**src/rtl/anim_pkg.sv**
```systemverilog
// Shared types and default timing constants for the LED animation timing path.
package anim_pkg;

    typedef enum logic [1:0] {
        IDLE = 2'd0,
        ARM  = 2'd1,
        RUN  = 2'd2,
        HOLD = 2'd3
    } anim_state_e;

    localparam int ANIM_DIV_W     = 24;
    localparam int ANIM_STEP_DIV  = 12_500_000;
    localparam int ANIM_BLINK_DIV = 1_562_500;

    // Also the state width of the downstream bar-graph animation FSM.
    localparam int STEP_IDX_W = 4;

    function automatic bit div_legal(input int w, input int n, input int lo);
        if (w < 1 || w > 32) return 1'b0;
        return (n >= lo) && (64'(n) <= ((64'd1 << w) - 64'd1));
    endfunction

endpackage

```
**src/rtl/anim_divider.sv**
```systemverilog
// Modulo-N counter advancing while en_i is high, with a registered one-cycle tick.
module anim_divider
    import anim_pkg::*;
#(
    parameter int W = ANIM_DIV_W,
    parameter int N = 2
) (
    input  logic clk,
    input  logic rst,
    input  logic clr_i,
    input  logic en_i,
    input  logic gate_i,
    output logic wrap_o,
    output logic tick_o
);

    if (!div_legal(W, N, 1)) begin : g_bad_div
        $fatal(1, "anim_divider: N out of range for width W");
    end

    logic [W-1:0] cnt_q, cnt_d;
    logic         tick_q, tick_d;
    logic         pend_q, pend_d;

    assign wrap_o = en_i && (cnt_q == W'(N - 1));
    assign tick_o = tick_q;

    // A wrap that lands while the next cycle is not allowed to show a tick
    // is parked in pend_q and delivered on the first cycle gate_i reopens.
    always_comb begin
        cnt_d  = cnt_q;
        tick_d = 1'b0;
        pend_d = pend_q;
        if (clr_i) begin
            cnt_d  = '0;
            pend_d = 1'b0;
        end else begin
            if (en_i) begin
                cnt_d = wrap_o ? '0 : cnt_q + W'(1);
            end
            tick_d = gate_i && (wrap_o || pend_q);
            pend_d = !gate_i && (wrap_o || pend_q);
        end
    end

    always_ff @(posedge clk or posedge rst) begin
        if (rst) begin
            cnt_q  <= '0;
            tick_q <= 1'b0;
            pend_q <= 1'b0;
        end else begin
            cnt_q  <= cnt_d;
            tick_q <= tick_d;
            pend_q <= pend_d;
        end
    end

endmodule

```
**src/rtl/anim_tick_gen.sv**
```systemverilog
// Step/blink timing generator feeding the bar-graph animation FSM:
// ready step pulses, clk_out blink wave, run/hold control.
module anim_tick_gen
    import anim_pkg::*;
#(
    parameter int DIV_W     = ANIM_DIV_W,
    parameter int STEP_DIV  = ANIM_STEP_DIV,
    parameter int BLINK_DIV = ANIM_BLINK_DIV
) (
    input  logic                  clk,
    input  logic                  rst,
    input  logic                  start,
    input  logic                  pause,
    input  logic                  stop,
    output logic                  ready,
    output logic                  clk_out,
    output logic                  running,
    output logic [STEP_IDX_W-1:0] step_idx
);

    if (!div_legal(DIV_W, STEP_DIV, 2)) begin : g_bad_step
        $fatal(1, "anim_tick_gen: STEP_DIV out of range");
    end
    if (!div_legal(DIV_W, BLINK_DIV, 1)) begin : g_bad_blink
        $fatal(1, "anim_tick_gen: BLINK_DIV out of range");
    end

    anim_state_e state_q, state_d;

    logic                  running_q, running_d;
    logic                  clk_out_q, clk_out_d;
    logic [STEP_IDX_W-1:0] step_idx_q, step_idx_d;

    logic div_clr, div_en, div_gate;
    logic step_wrap, blink_wrap;
    logic blink_tick_unused;

    always_comb begin
        state_d = state_q;
        unique case (state_q)
            IDLE: if (!stop && start) state_d = ARM;
            ARM:  state_d = stop ? IDLE : RUN;
            RUN: begin
                if (stop)       state_d = IDLE;
                else if (pause) state_d = HOLD;
            end
            HOLD: begin
                if (stop)        state_d = IDLE;
                else if (!pause) state_d = RUN;
            end
            default: state_d = IDLE;
        endcase
    end

    always_ff @(posedge clk or posedge rst) begin
        if (rst) state_q <= IDLE;
        else     state_q <= state_d;
    end

    // Clearing on state_d==IDLE also kills a tick that would land in the
    // cycle after a stop.
    assign div_clr  = (state_q == IDLE) || (state_q == ARM) || (state_d == IDLE);
    assign div_en   = (state_q == RUN);
    assign div_gate = (state_d == RUN);

    anim_divider #(
        .W (DIV_W),
        .N (STEP_DIV)
    ) u_step (
        .clk    (clk),
        .rst    (rst),
        .clr_i  (div_clr),
        .en_i   (div_en),
        .gate_i (div_gate),
        .wrap_o (step_wrap),
        .tick_o (ready)
    );

    anim_divider #(
        .W (DIV_W),
        .N (BLINK_DIV)
    ) u_blink (
        .clk    (clk),
        .rst    (rst),
        .clr_i  (div_clr),
        .en_i   (div_en),
        .gate_i (div_gate),
        .wrap_o (blink_wrap),
        .tick_o (blink_tick_unused)
    );

    always_comb begin
        running_d  = (state_d != IDLE);
        clk_out_d  = clk_out_q ^ blink_wrap;
        step_idx_d = step_idx_q;
        if ((state_d == IDLE) || (state_q == ARM)) begin
            clk_out_d = 1'b0;
        end
        if (state_q == ARM) begin
            step_idx_d = '0;
        end else if (step_wrap && (state_d != IDLE)) begin
            step_idx_d = step_idx_q + STEP_IDX_W'(1);
        end
    end

    always_ff @(posedge clk or posedge rst) begin
        if (rst) begin
            running_q  <= 1'b0;
            clk_out_q  <= 1'b0;
            step_idx_q <= '0;
        end else begin
            running_q  <= running_d;
            clk_out_q  <= clk_out_d;
            step_idx_q <= step_idx_d;
        end
    end

    assign running  = running_q;
    assign clk_out  = clk_out_q;
    assign step_idx = step_idx_q;

endmodule
```
**config.mk**
```make
export PLATFORM = ihp-sg13g2
export DESIGN_NAME = anim_tick_gen
export DESIGN_NICKNAME = d
export VERILOG_FILES = /design/src/rtl/anim_pkg.sv /design/src/rtl/anim_divider.sv /design/src/rtl/anim_tick_gen.sv
export SDC_FILE = /design/constraint.sdc
export NUM_CORES = 1
export LEC_CHECK = 0
export BUFFER_PORTS_ARGS = -buffer_cell sg13g2_buf_2
export CORE_MARGIN = 17
export CORE_UTILIZATION = 45
export CTS_CLUSTER_SIZE = 6
export DETAILED_ROUTE_END_ITERATION = 8
export PLACE_DENSITY = 0.69
export RECOVER_POWER = 100
export SYNTH_ARGS = -nofsm -noshare
export SYNTH_HDL_FRONTEND = slang
export SYNTH_SLANG_ARGS = --single-unit
```
**constraint.sdc**
```tcl
create_clock -name clk -period 2.4 [get_ports clk]
set_input_delay 0.24 -clock clk [delete_from_list [all_inputs] [get_ports clk]]
set_output_delay 0.24 -clock clk [all_outputs]
set_load 0.03 [all_outputs]
```
==> flow_metrics.env, run 1 <==
export IMPL_pwr_share_clk_pct=36.2
export IMPL_synth_area_sq_um=5780
export IMPL_path_clk_slew_ps=30
export IMPL_leakagePower_nw=400
export IMPL_critical_path_arrival_ps=2010
export IMPL_clockBufferDepth=2
export IMPL_seqPwrFrac_pct=60.8
export IMPL_yosys_warnings=1
export IMPL_failed_checks="fanout limit"
export IMPL_coreArea_sq_um=12400
export IMPL_grt_max_degree=17
export IMPL_setup_viol=0
export IMPL_clk_latency_ps=330
export IMPL_hold_path_class="in2reg"
export IMPL_startpoint_type="flip-flop"
export IMPL_ys_flop_type="dfrbpq_1"
export IMPL_yosys_area_share_simple_pct=34.5
export IMPL_worst_pin_slew_ps=636
export IMPL_die_area_sq_um=21700
export IMPL_synth_top_area_share_pct=49.2
export IMPL_drive_above_1_share_pct=5.38
export IMPL_synth_compound_area_share_pct=6.31
export IMPL_yosysSeqAreaShare_pct=49.2
export IMPL_synth_most_common_cell="dfrbpq_1"
export IMPL_pin_count=12
export IMPL_metal2_length_microns=5300
export IMPL_syn_to_final_growth_pct=10.1
export IMPL_drtIter0Drc=146
export IMPL_die_w_microns=147
export IMPL_crit_required_ps=2600
export IMPL_drt_pass1_iter_count=4
export IMPL_power_mw=2.17
export IMPL_maxCapViolCount=0
export IMPL_yosys_area_top_type="dfrbpq_1"
export IMPL_place_gp_congestion=0.451
export IMPL_grt_pass1_wl_microns=16200
export IMPL_p_per_area_nw_per_um2=341
export IMPL_drc=0
export IMPL_viasPerCell=6.75
export IMPL_power_share_switching_pct=15.2
export IMPL_regToRegSetupSlack_ps=590
export IMPL_post_cts_setup_buffer_count=0
export IMPL_critPathMaxFanout=7
export IMPL_p_comb_share_pct=3.0
export IMPL_drv_fanout=1
export IMPL_synth_common_cells="58 x dfrbpq_1, 44 x nor2_1, 36 x nand3_1, 28 x nand4_1, 26 x nand2_1"
export IMPL_overflow=0
export IMPL_synth_nets=369
export IMPL_synth_xor_area_share_pct=6.28
export IMPL_ctsResizeCount=0
export IMPL_timing_fmax_mhz=554
export IMPL_place_hpwl_microns=7220
export IMPL_fin_tns_setup_ps=0
export IMPL_clkSinkCount=58
export IMPL_synthMuxAreaShare_pct=0
export IMPL_p_int_mw=1.84
export IMPL_diodes=0
export IMPL_numCtsBuffers=17
export IMPL_relSlewSlack_pct=74.7
export IMPL_wl_per_cell_microns=23.6
export IMPL_tapCellCount=0
export IMPL_num_nets_final=410
export IMPL_synth_seq_cells=58
export IMPL_antenna_left=0
export IMPL_hold_slack_ps=44.7
export IMPL_tritoncts="built"
export IMPL_period_minus_slack_ps=1810
export IMPL_yosysUniqueCellTypes=26
export IMPL_initial_utilization_pct=46.7
export IMPL_grt_pass1_vias=2762
export IMPL_syn_avg_cell_area_sq_um=15.9
export IMPL_dr_wl_metal4_microns=277
export IMPL_rows=29
export IMPL_die_y_microns=147
export IMPL_drt_total_wl_microns=9660
export IMPL_setup_worst_path_class="reg2reg"
export IMPL_slew_violations=0
export IMPL_syn_instance_count=364
export IMPL_vias=2760
export IMPL_hold_viol_final=0
export IMPL_root_buffer="buf_4"
export IMPL_io_buffers=11
export IMPL_synth_comb_area_leader="simple AND/OR/NAND/NOR gates"
export IMPL_finClkSkew_ps=3.01
export IMPL_cts_hold_buf=0
export IMPL_switchingPower_mw=0.330
export IMPL_cts_max_level=4
export IMPL_fin_crit_sh_pct=75.3
export IMPL_status="finished, violations left"
export IMPL_ir_drop_v=0.00282
export IMPL_wl_metal3_microns=4060
export IMPL_rsz0062_at_grt="false"
export IMPL_grt_util_all_layers_pct=6.49
export IMPL_end_kind="flip-flop"
export IMPL_synth_area_top_cells="dfrbpq_1 49%, nand3_1 5.7%, nor2_1 5.5%, nand4_1 5.3%, a21oi_1 3.3%"
export IMPL_antenna_found_initial=0
==> power groups by stage <==
stage | Sequential [mW] | Combinational, mW | Clock (mW)
2_1_floorplan | 1.33 | 0.0389 | 0
3_3_place_gp | 1.33 | 0.0652 | 0
3_5_place_dp | 1.33 | 0.0661 | 0
4_1_cts | 1.32 | 0.0665 | 0.804
5_1_grt | 1.32 | 0.0730 | 0.851
6_report | 1.32 | 0.0655 | 0.785
==> cells by family (layout without fill, tap and decap cells) <==
family / count (synthesis) / count (layout)
AO/OA/AOI/OAI: 38 / 38
XOR/XNOR: 25 / 25
buffers and inverters: 34 / 79
flip-flops: 58 / 58
AND/OR/NAND/NOR: 209 / 209
==> worst max-delay path, cell delays in order (launching register included) <==
cell and delay [ps]:
dfrbpq_1 200, nand4_1 270, nor4_1 600, nand4_1 340, or3_1 190, a21oi_1 70
==> registers in the layout (all words and copies together) (netlist names) <==
signal,flops
u_step.tick_o,1
step_idx,4
u_step.cnt_q,24
running,1
u_blink.cnt_q,24
state_q,2
clk_out,1
u_step.pend_q,1
==> placed cells by master, fill, tap and decap left out, types with 8 or more instances in the layout <==
| cell | n |
|---|---|
| a21oi_1 | 21 |
| and4_1 | 8 |
| and3_1 | 10 |
| buf_1 | 36 |
| buf_8 | 16 |
| nor4_1 | 8 |
| dfrbpq_1 | 58 |
| inv_1 | 22 |
| o21ai_1 | 12 |
| nand4_1 | 28 |
| nand2_1 | 26 |
| nor3_1 | 17 |
| xnor2_1 | 12 |
| xor2_1 | 13 |
| nand3_1 | 36 |
| nor2_1 | 44 |
==> stage by stage <==
stage               setup slack, ps  area (sq um)  cells  utilization, %
global route                    468          6360    409            51.4
CTS                             709          6380    409            51.6
detailed placement              720          5960    386            48.2
finish                          594          6360    409            51.4
global placement                773          5960    386            48.2
floorplan                       935          5780    364               -
==> area by class of cell <==
| type | instances | area, sq um |
|---|---|---|
| clock buffers | 17 | 392 |
| clock inverters | 6 | 32.7 |
| fillers | 712 | 6010 |
| inverters | 16 | 87.1 |
| multi-input cells | 272 | 2710 |
| flip-flops and latches | 58 | 2840 |
| repair buffers | 40 | 298 |
==> path summary, 6_finish.rpt <==
check | startpoint | to | depth (start not counted)
worst max register to register | u_blink.cnt_q[6] | u_blink.cnt_q[23] | 5
worst max-delay path | u_blink.cnt_q[6] | u_blink.cnt_q[23] | 5
worst min-delay path | pause | u_step.tick_o | 2
max in group asynchronous | rst | clk_out | 4
worst min register to register | u_blink.cnt_q[18] | u_blink.cnt_q[18] | 2
min in group asynchronous | rst | u_step.cnt_q[1] | 2
==> per-layer routing <==
layer   share of wire (%)  GRT usage, %  up-vias
Metal5               0.19             0        -
Metal4                2.9        0.0637        3
Metal2                 55          16.7     1257
Metal1                  -             -     1434
Metal3                 42          10.0       66
Note: power is estimated with default switching activity, not from simulation.
==> run 2: changes to the inputs <==
==> constraint.sdc (replaced) <==
create_clock -name clk -period 1.73 [get_ports clk]
set_input_delay 0.173 -clock clk [delete_from_list [all_inputs] [get_ports clk]]
set_output_delay 0.173 -clock clk [all_outputs]
set_load 0.03 [all_outputs]
==> flow_metrics.env, run 2 (same netlist as run 1, synthesis figures left out) <==
export IMPL_cts_max_level=4
export IMPL_timing_fmax_mhz=695
export IMPL_clkSinkCount=58
export IMPL_die_w_microns=147
export IMPL_fillers=692
export IMPL_path_clk_slew_ps=30
export IMPL_critPathMaxFanout=7
export IMPL_stdcell_area_sq_um=6400
export IMPL_drv_fanout=1
export IMPL_grt_util_all_layers_pct=6.89
export IMPL_initial_utilization_pct=46.7
export IMPL_setup_worst_path_class="reg2reg"
export IMPL_metal2_length_microns=5660
export IMPL_wl_per_cell_microns=24.6
export IMPL_startpoint_type="flip-flop"
export IMPL_leakagePower_nw=401
export IMPL_period_minus_slack_ps=1440
export IMPL_tapCellCount=0
export IMPL_drc=0
export IMPL_hold_slack_ps=69.5
export IMPL_relSlewSlack_pct=85.8
export IMPL_syn_to_final_growth_pct=10.9
export IMPL_failed_checks="fanout limit"
export IMPL_place_hpwl_microns=7360
export IMPL_numCtsBuffers=17
export IMPL_status="finished, violations left"
export IMPL_clockBufferDepth=2
export IMPL_maxCapViolCount=0
export IMPL_rsz0062_at_grt="false"
export IMPL_clk_latency_ps=330
export IMPL_coreArea_sq_um=12400
export IMPL_drt_total_wl_microns=10200
export IMPL_setup_viol=0
export IMPL_place_gp_congestion=0.447
export IMPL_io_buffers=11
export IMPL_layout_commonest_cell="dfrbpq_1"
export IMPL_ctsResizeCount=0
export IMPL_fin_crit_sh_pct=83.1
export IMPL_dpl_cell_area_sq_um=5970
export IMPL_ir_drop_v=0.00351
export IMPL_dr_wl_metal4_microns=299
export IMPL_num_nets_final=414
export IMPL_grt_pass1_vias=2800
export IMPL_hold_viol_final=0
export IMPL_critical_path_arrival_ps=1650
export IMPL_end_kind="flip-flop"
export IMPL_viasPerCell=6.78
export IMPL_pin_count=12
export IMPL_root_buffer="buf_4"
export IMPL_utilization_pct=51.8
export IMPL_p_per_area_nw_per_um2=473
export IMPL_vias=2800
export IMPL_finClkSkew_ps=4.28
export IMPL_grt_pass1_wl_microns=17200
export IMPL_worst_pin_slew_ps=357
export IMPL_multiInputGateArea_sq_um=2710
export IMPL_grt_max_degree=17
export IMPL_tritoncts="built"
export IMPL_slew_violations=0
export IMPL_register_area_sq_um=2840
export IMPL_wl_metal3_microns=4200
export IMPL_drt_pass1_iter_count=4
export IMPL_antenna_left=0
export IMPL_final_cell_mix="58 x dfrbpq_1, 44 x nor2_1, 38 x buf_1"
export IMPL_antenna_found_initial=0
export IMPL_hold_path_class="in2reg"
export IMPL_crit_required_ps=1950
export IMPL_rows=29
export IMPL_overflow=0
export IMPL_drive_above_1_share_pct=5.33
export IMPL_drtIter0Drc=293
export IMPL_diodes=0
export IMPL_fin_tns_setup_ps=0
export IMPL_die_area_sq_um=21700
export IMPL_die_y_microns=147
run 2: changes by cell type in the layout (fill, tap and decap cells not counted):
| cell | delta |
|---|---|
| buf_1 | +2 |
| dlygate4sd3_1 | +2 |
run 2: power by group:
group	internal, mW	switching (mW)
clock network	0.706	0.400
registers	1.82	0.00543
logic	0.0250	0.0715
run 2: path summary, 6_finish.rpt:
path	startpoint	to	slack, ps	cells after the start
setup reg to reg	u_step.cnt_q[5]	u_step.cnt_q[10]	290	6
max in group asynchronous	rst	u_step.cnt_q[18]	990	4
min in group asynchronous	rst	u_step.cnt_q[11]	190	2
hold / removal	start	state_q[0]	70	3
setup / recovery	u_step.cnt_q[5]	u_step.cnt_q[10]	290	6
hold reg to reg	u_blink.cnt_q[18]	u_blink.cnt_q[18]	300	2
run 2: final cells by class:
class	count	area share [%]
Sequential cell	58	44.4
Multi-Input combinational cell	272	42.3
Clock buffer	17	6.12
Timing Repair Buffer	44	5.38
Inverter	16	1.36
Clock inverter	6	0.510
run 2: through the flow:
stage,power (mW),instances,worst slack (ps)
finish,3.03,413,292
global placement,1.94,388,336
floorplan,1.90,364,332
detailed placement,1.94,388,292
CTS,3.05,413,283
global route,3.13,413,149
run 2: metal layers:
layer	track usage, %	vias to the layer above	part of all wire, %
Metal1	-	1436	-
Metal2	18.7	1288	56
Metal3	9.88	76	41
Metal4	0.0425	0	2.9
Metal5	0	-	0
run 2: what timing repair did:
item	in CTS	in global routing
hold endpoints to repair	2	0
hold buffers	2	0
setup buffers	0	0
run 2: worst max-delay path, stage by stage (launching register included):
cell      delay [ps]
dfrbpq_1         220
nor4_1           240
and4_1           230
nand3_1          260
buf_1            200
a21oi_1          110
o21ai_1           70
==> run 3: changes to the inputs <==
--- a/config.mk
+++ b/config.mk
@@ -5,6 +5,7 @@
 export SDC_FILE = /design/constraint.sdc
 export NUM_CORES = 1
 export LEC_CHECK = 0
+export ABC_AREA = 1
 export BUFFER_PORTS_ARGS = -buffer_cell sg13g2_buf_2
 export CORE_MARGIN = 17
 export CORE_UTILIZATION = 45
==> constraint.sdc (replaced) <==
create_clock -name clk -period 1.4 [get_ports clk]
set_input_delay 0.14 -clock clk [delete_from_list [all_inputs] [get_ports clk]]
set_output_delay 0.14 -clock clk [all_outputs]
set_load 0.03 [all_outputs]
==> flow_metrics.env, run 3 <==
export IMPL_yosys_warnings=1
export IMPL_switchingPower_mw=0.623
export IMPL_cts_max_level=4
export IMPL_die_y_microns=144
export IMPL_p_int_mw=3.21
export IMPL_syn_to_final_growth_pct=24.6
export IMPL_drt_pass1_iter_count=4
export IMPL_antenna_found_initial=0
export IMPL_setup_viol=9
export IMPL_status="finished, violations left"
export IMPL_maxCapViolCount=0
export IMPL_fin_crit_sh_pct=105
export IMPL_yosysUniqueCellTypes=28
export IMPL_cp_num_buf_inv=1
export IMPL_pwr_share_clk_pct=35.4
export IMPL_wl_metal3_microns=4200
export IMPL_antenna_left=0
export IMPL_synth_most_common_cell="nor2_1"
export IMPL_setup_worst_path_class="reg2reg"
export IMPL_dp_cells=431
export IMPL_grt_pass1_wl_microns=16300
export IMPL_ir_drop_v=0.00522
export IMPL_drv_fanout=1
export IMPL_ys_flop_type="dfrbpq_1"
export IMPL_grt_util_all_layers_pct=6.80
export IMPL_leakagePower_nw=336
export IMPL_hold_path_class="in2reg"
export IMPL_period_minus_slack_ps=1460
export IMPL_utilization_pct=58.7
export IMPL_drive_above_1_share_pct=18.5
export IMPL_worstPathCellList="nand2_2 -> nor3_2 -> nand3_1 -> nor3_2 -> nand4_1 -> buf_2 -> nor3_2 -> nand3_1 -> nor2_1 -> nor3_2"
export IMPL_drc=0
export IMPL_clkSinkCount=58
export IMPL_crit_family="simple AND/OR/NAND/NOR gates"
export IMPL_path_common_cell="nor3_2"
export IMPL_crit_required_ps=1610
export IMPL_rows=28
export IMPL_p_per_area_nw_per_um2=561
export IMPL_finClkSkew_ps=4.28
export IMPL_viasPerCell=6.02
export IMPL_worst_pin_slew_ps=246
export IMPL_layout_commonest_cell="buf_1"
export IMPL_rsz0062_at_grt="true"
export IMPL_path_clk_slew_ps=30
export IMPL_synth_seq_cells=58
export IMPL_root_buffer="buf_4"
export IMPL_syn_instance_count=377
export IMPL_dr_wl_metal4_microns=937
export IMPL_failed_checks="fanout limit, setup timing"
export IMPL_synth_top_area_share_pct=51.8
export IMPL_clk_latency_ps=330
export IMPL_synth_nets=382
export IMPL_regToRegSetupSlack_ps=-60
export IMPL_grt_pass1_vias=2696
export IMPL_drtIter0Drc=215
export IMPL_tritoncts="built"
export IMPL_place_ws_ps=-104
export IMPL_grt_max_degree=17
export IMPL_hold_viol_final=0
export IMPL_power_share_switching_pct=16.2
export IMPL_vias=2999
export IMPL_clockBufferDepth=2
export IMPL_layout_cells_non_filler=498
export IMPL_synth_area_sq_um=5480
export IMPL_yosys_area_top_type="dfrbpq_1"
export IMPL_syn_avg_cell_area_sq_um=14.5
export IMPL_num_nets_final=499
export IMPL_seqPwrFrac_pct=59.8
export IMPL_drt_total_wl_microns=10800
export IMPL_startpoint_type="flip-flop"
export IMPL_critical_path_arrival_ps=1680
export IMPL_coreArea_sq_um=11600
export IMPL_final_cell_mix="93 x buf_1, 51 x inv_1, 51 x nor2_1"
export IMPL_fillers=611
export IMPL_p_comb_share_pct=4.8
export IMPL_place_gp_congestion=0.451
export IMPL_end_kind="flip-flop"
export IMPL_metal2_length_microns=5670
export IMPL_place_hpwl_microns=7420
export IMPL_numCtsBuffers=17
export IMPL_diodes=0
export IMPL_yosysSeqAreaShare_pct=51.8
export IMPL_synth_common_cells="64 x nor2_1, 58 x dfrbpq_1, 53 x inv_1, 53 x nand2_1, 28 x o21ai_1"
export IMPL_wl_per_cell_microns=21.7
export IMPL_io_buffers=11
export IMPL_pin_count=12
export IMPL_relSlewSlack_pct=90.2
export IMPL_tapCellCount=0
export IMPL_die_w_microns=144
export IMPL_timing_fmax_mhz=683
export IMPL_slew_violations=0
export IMPL_critPathMaxFanout=4
export IMPL_fin_ws_ps=-64.9
export IMPL_slowest_delay_ps=200
export IMPL_overflow=0
export IMPL_cp_slowest_cell="dfrbpq_2"
export IMPL_die_area_sq_um=20800
export IMPL_initial_utilization_pct=47.1
export IMPL_synth_area_top_cells="dfrbpq_1 52%, nor2_1 8.5%, nand2_1 7.0%, inv_1 5.3%, o21ai_1 4.6%"
## run 3: worst register-to-register path, stage by stage (launching register included)
cell      delay (ps)
dfrbpq_2         200
nand2_2           60
nor3_2           110
nand3_1          160
nor3_2           140
nand4_1          150
buf_2            130
nor3_2           120
nand3_1          140
nor2_1           100
nor3_2            50
## run 3: final cells by class
| type | count | area (sq um) | area share, % |
|---|---|---|---|
| clock buffer | 17 | 392 | 5.74 |
| clock inverter | 6 | 32.7 | 0.478 |
| multi-input combinational | 255 | 2380 | 34.9 |
| sequential | 58 | 2860 | 41.9 |
| timing repair buffer | 106 | 820 | 12.0 |
| inverter | 56 | 339 | 4.97 |
## run 3: power groups by stage
| stage | clock, mW | sequential [mW] | combinational (mW) |
|---|---|---|---|
| 3_3_place_gp | 0 | 2.31 | 0.165 |
| 4_1_cts | 1.38 | 2.29 | 0.173 |
| 5_1_grt | 1.46 | 2.29 | 0.207 |
| 6_report | 1.36 | 2.29 | 0.184 |
| 2_1_floorplan | 0 | 2.33 | 0.0824 |
| 3_5_place_dp | 0 | 2.31 | 0.169 |
## run 3: worst paths after layout
check | cells past startpoint | start | end
min in group asynchronous | 2 | rst | u_step.cnt_q[8]
worst max register to register | 10 | u_step.cnt_q[0] | u_step.cnt_q[22]
worst min-delay path | 3 | start | state_q[0]
worst min register to register | 2 | u_step.pend_q | u_step.pend_q
max in group asynchronous | 4 | rst | u_blink.cnt_q[10]
worst max-delay path | 10 | u_step.cnt_q[0] | u_step.cnt_q[22]
## run 3: layer usage
layer / GRT usage (%) / vias up / part of all wire [%]
Metal1: - / 1531 / -
Metal2: 18.5 / 1324 / 52
Metal3: 9.74 / 144 / 39
Metal4: 0.110 / 0 / 8.7
Metal5: 0 / - / 0
## run 3: cells by family after synthesis
| group | share of synthesized area (%) |
|---|---|
| compound gates | 8.87 |
| xor+xnor | 0.530 |
| buf+inv | 7.12 |
| flops | 51.8 |
| simple gates | 31.6 |
## run 3: repair_timing
action | in CTS | in global routing
hold endpoints to repair | 2 | 0
hold buffers | 1 | 0
setup buffers | 8 | 37
pin swaps | 6 | 31
endpoints found under the setup margin | 17 | 36
resized for setup | 9 | 63
## run 3: per-stage QoR
step | hold WS, ps | setup TNS, ps | area (sq um) | power [mW]
CTS | 10.3 | -16.7 | 6430 | 3.84
detailed placement | 276 | -376 | 5890 | 2.48
global route | 13.4 | -2650 | 6830 | 3.96
global placement | 273 | -21.8 | 5890 | 2.47
finish | 12.9 | -231 | 6830 | 3.83
floorplan | 199 | 0 | 5480 | 2.41
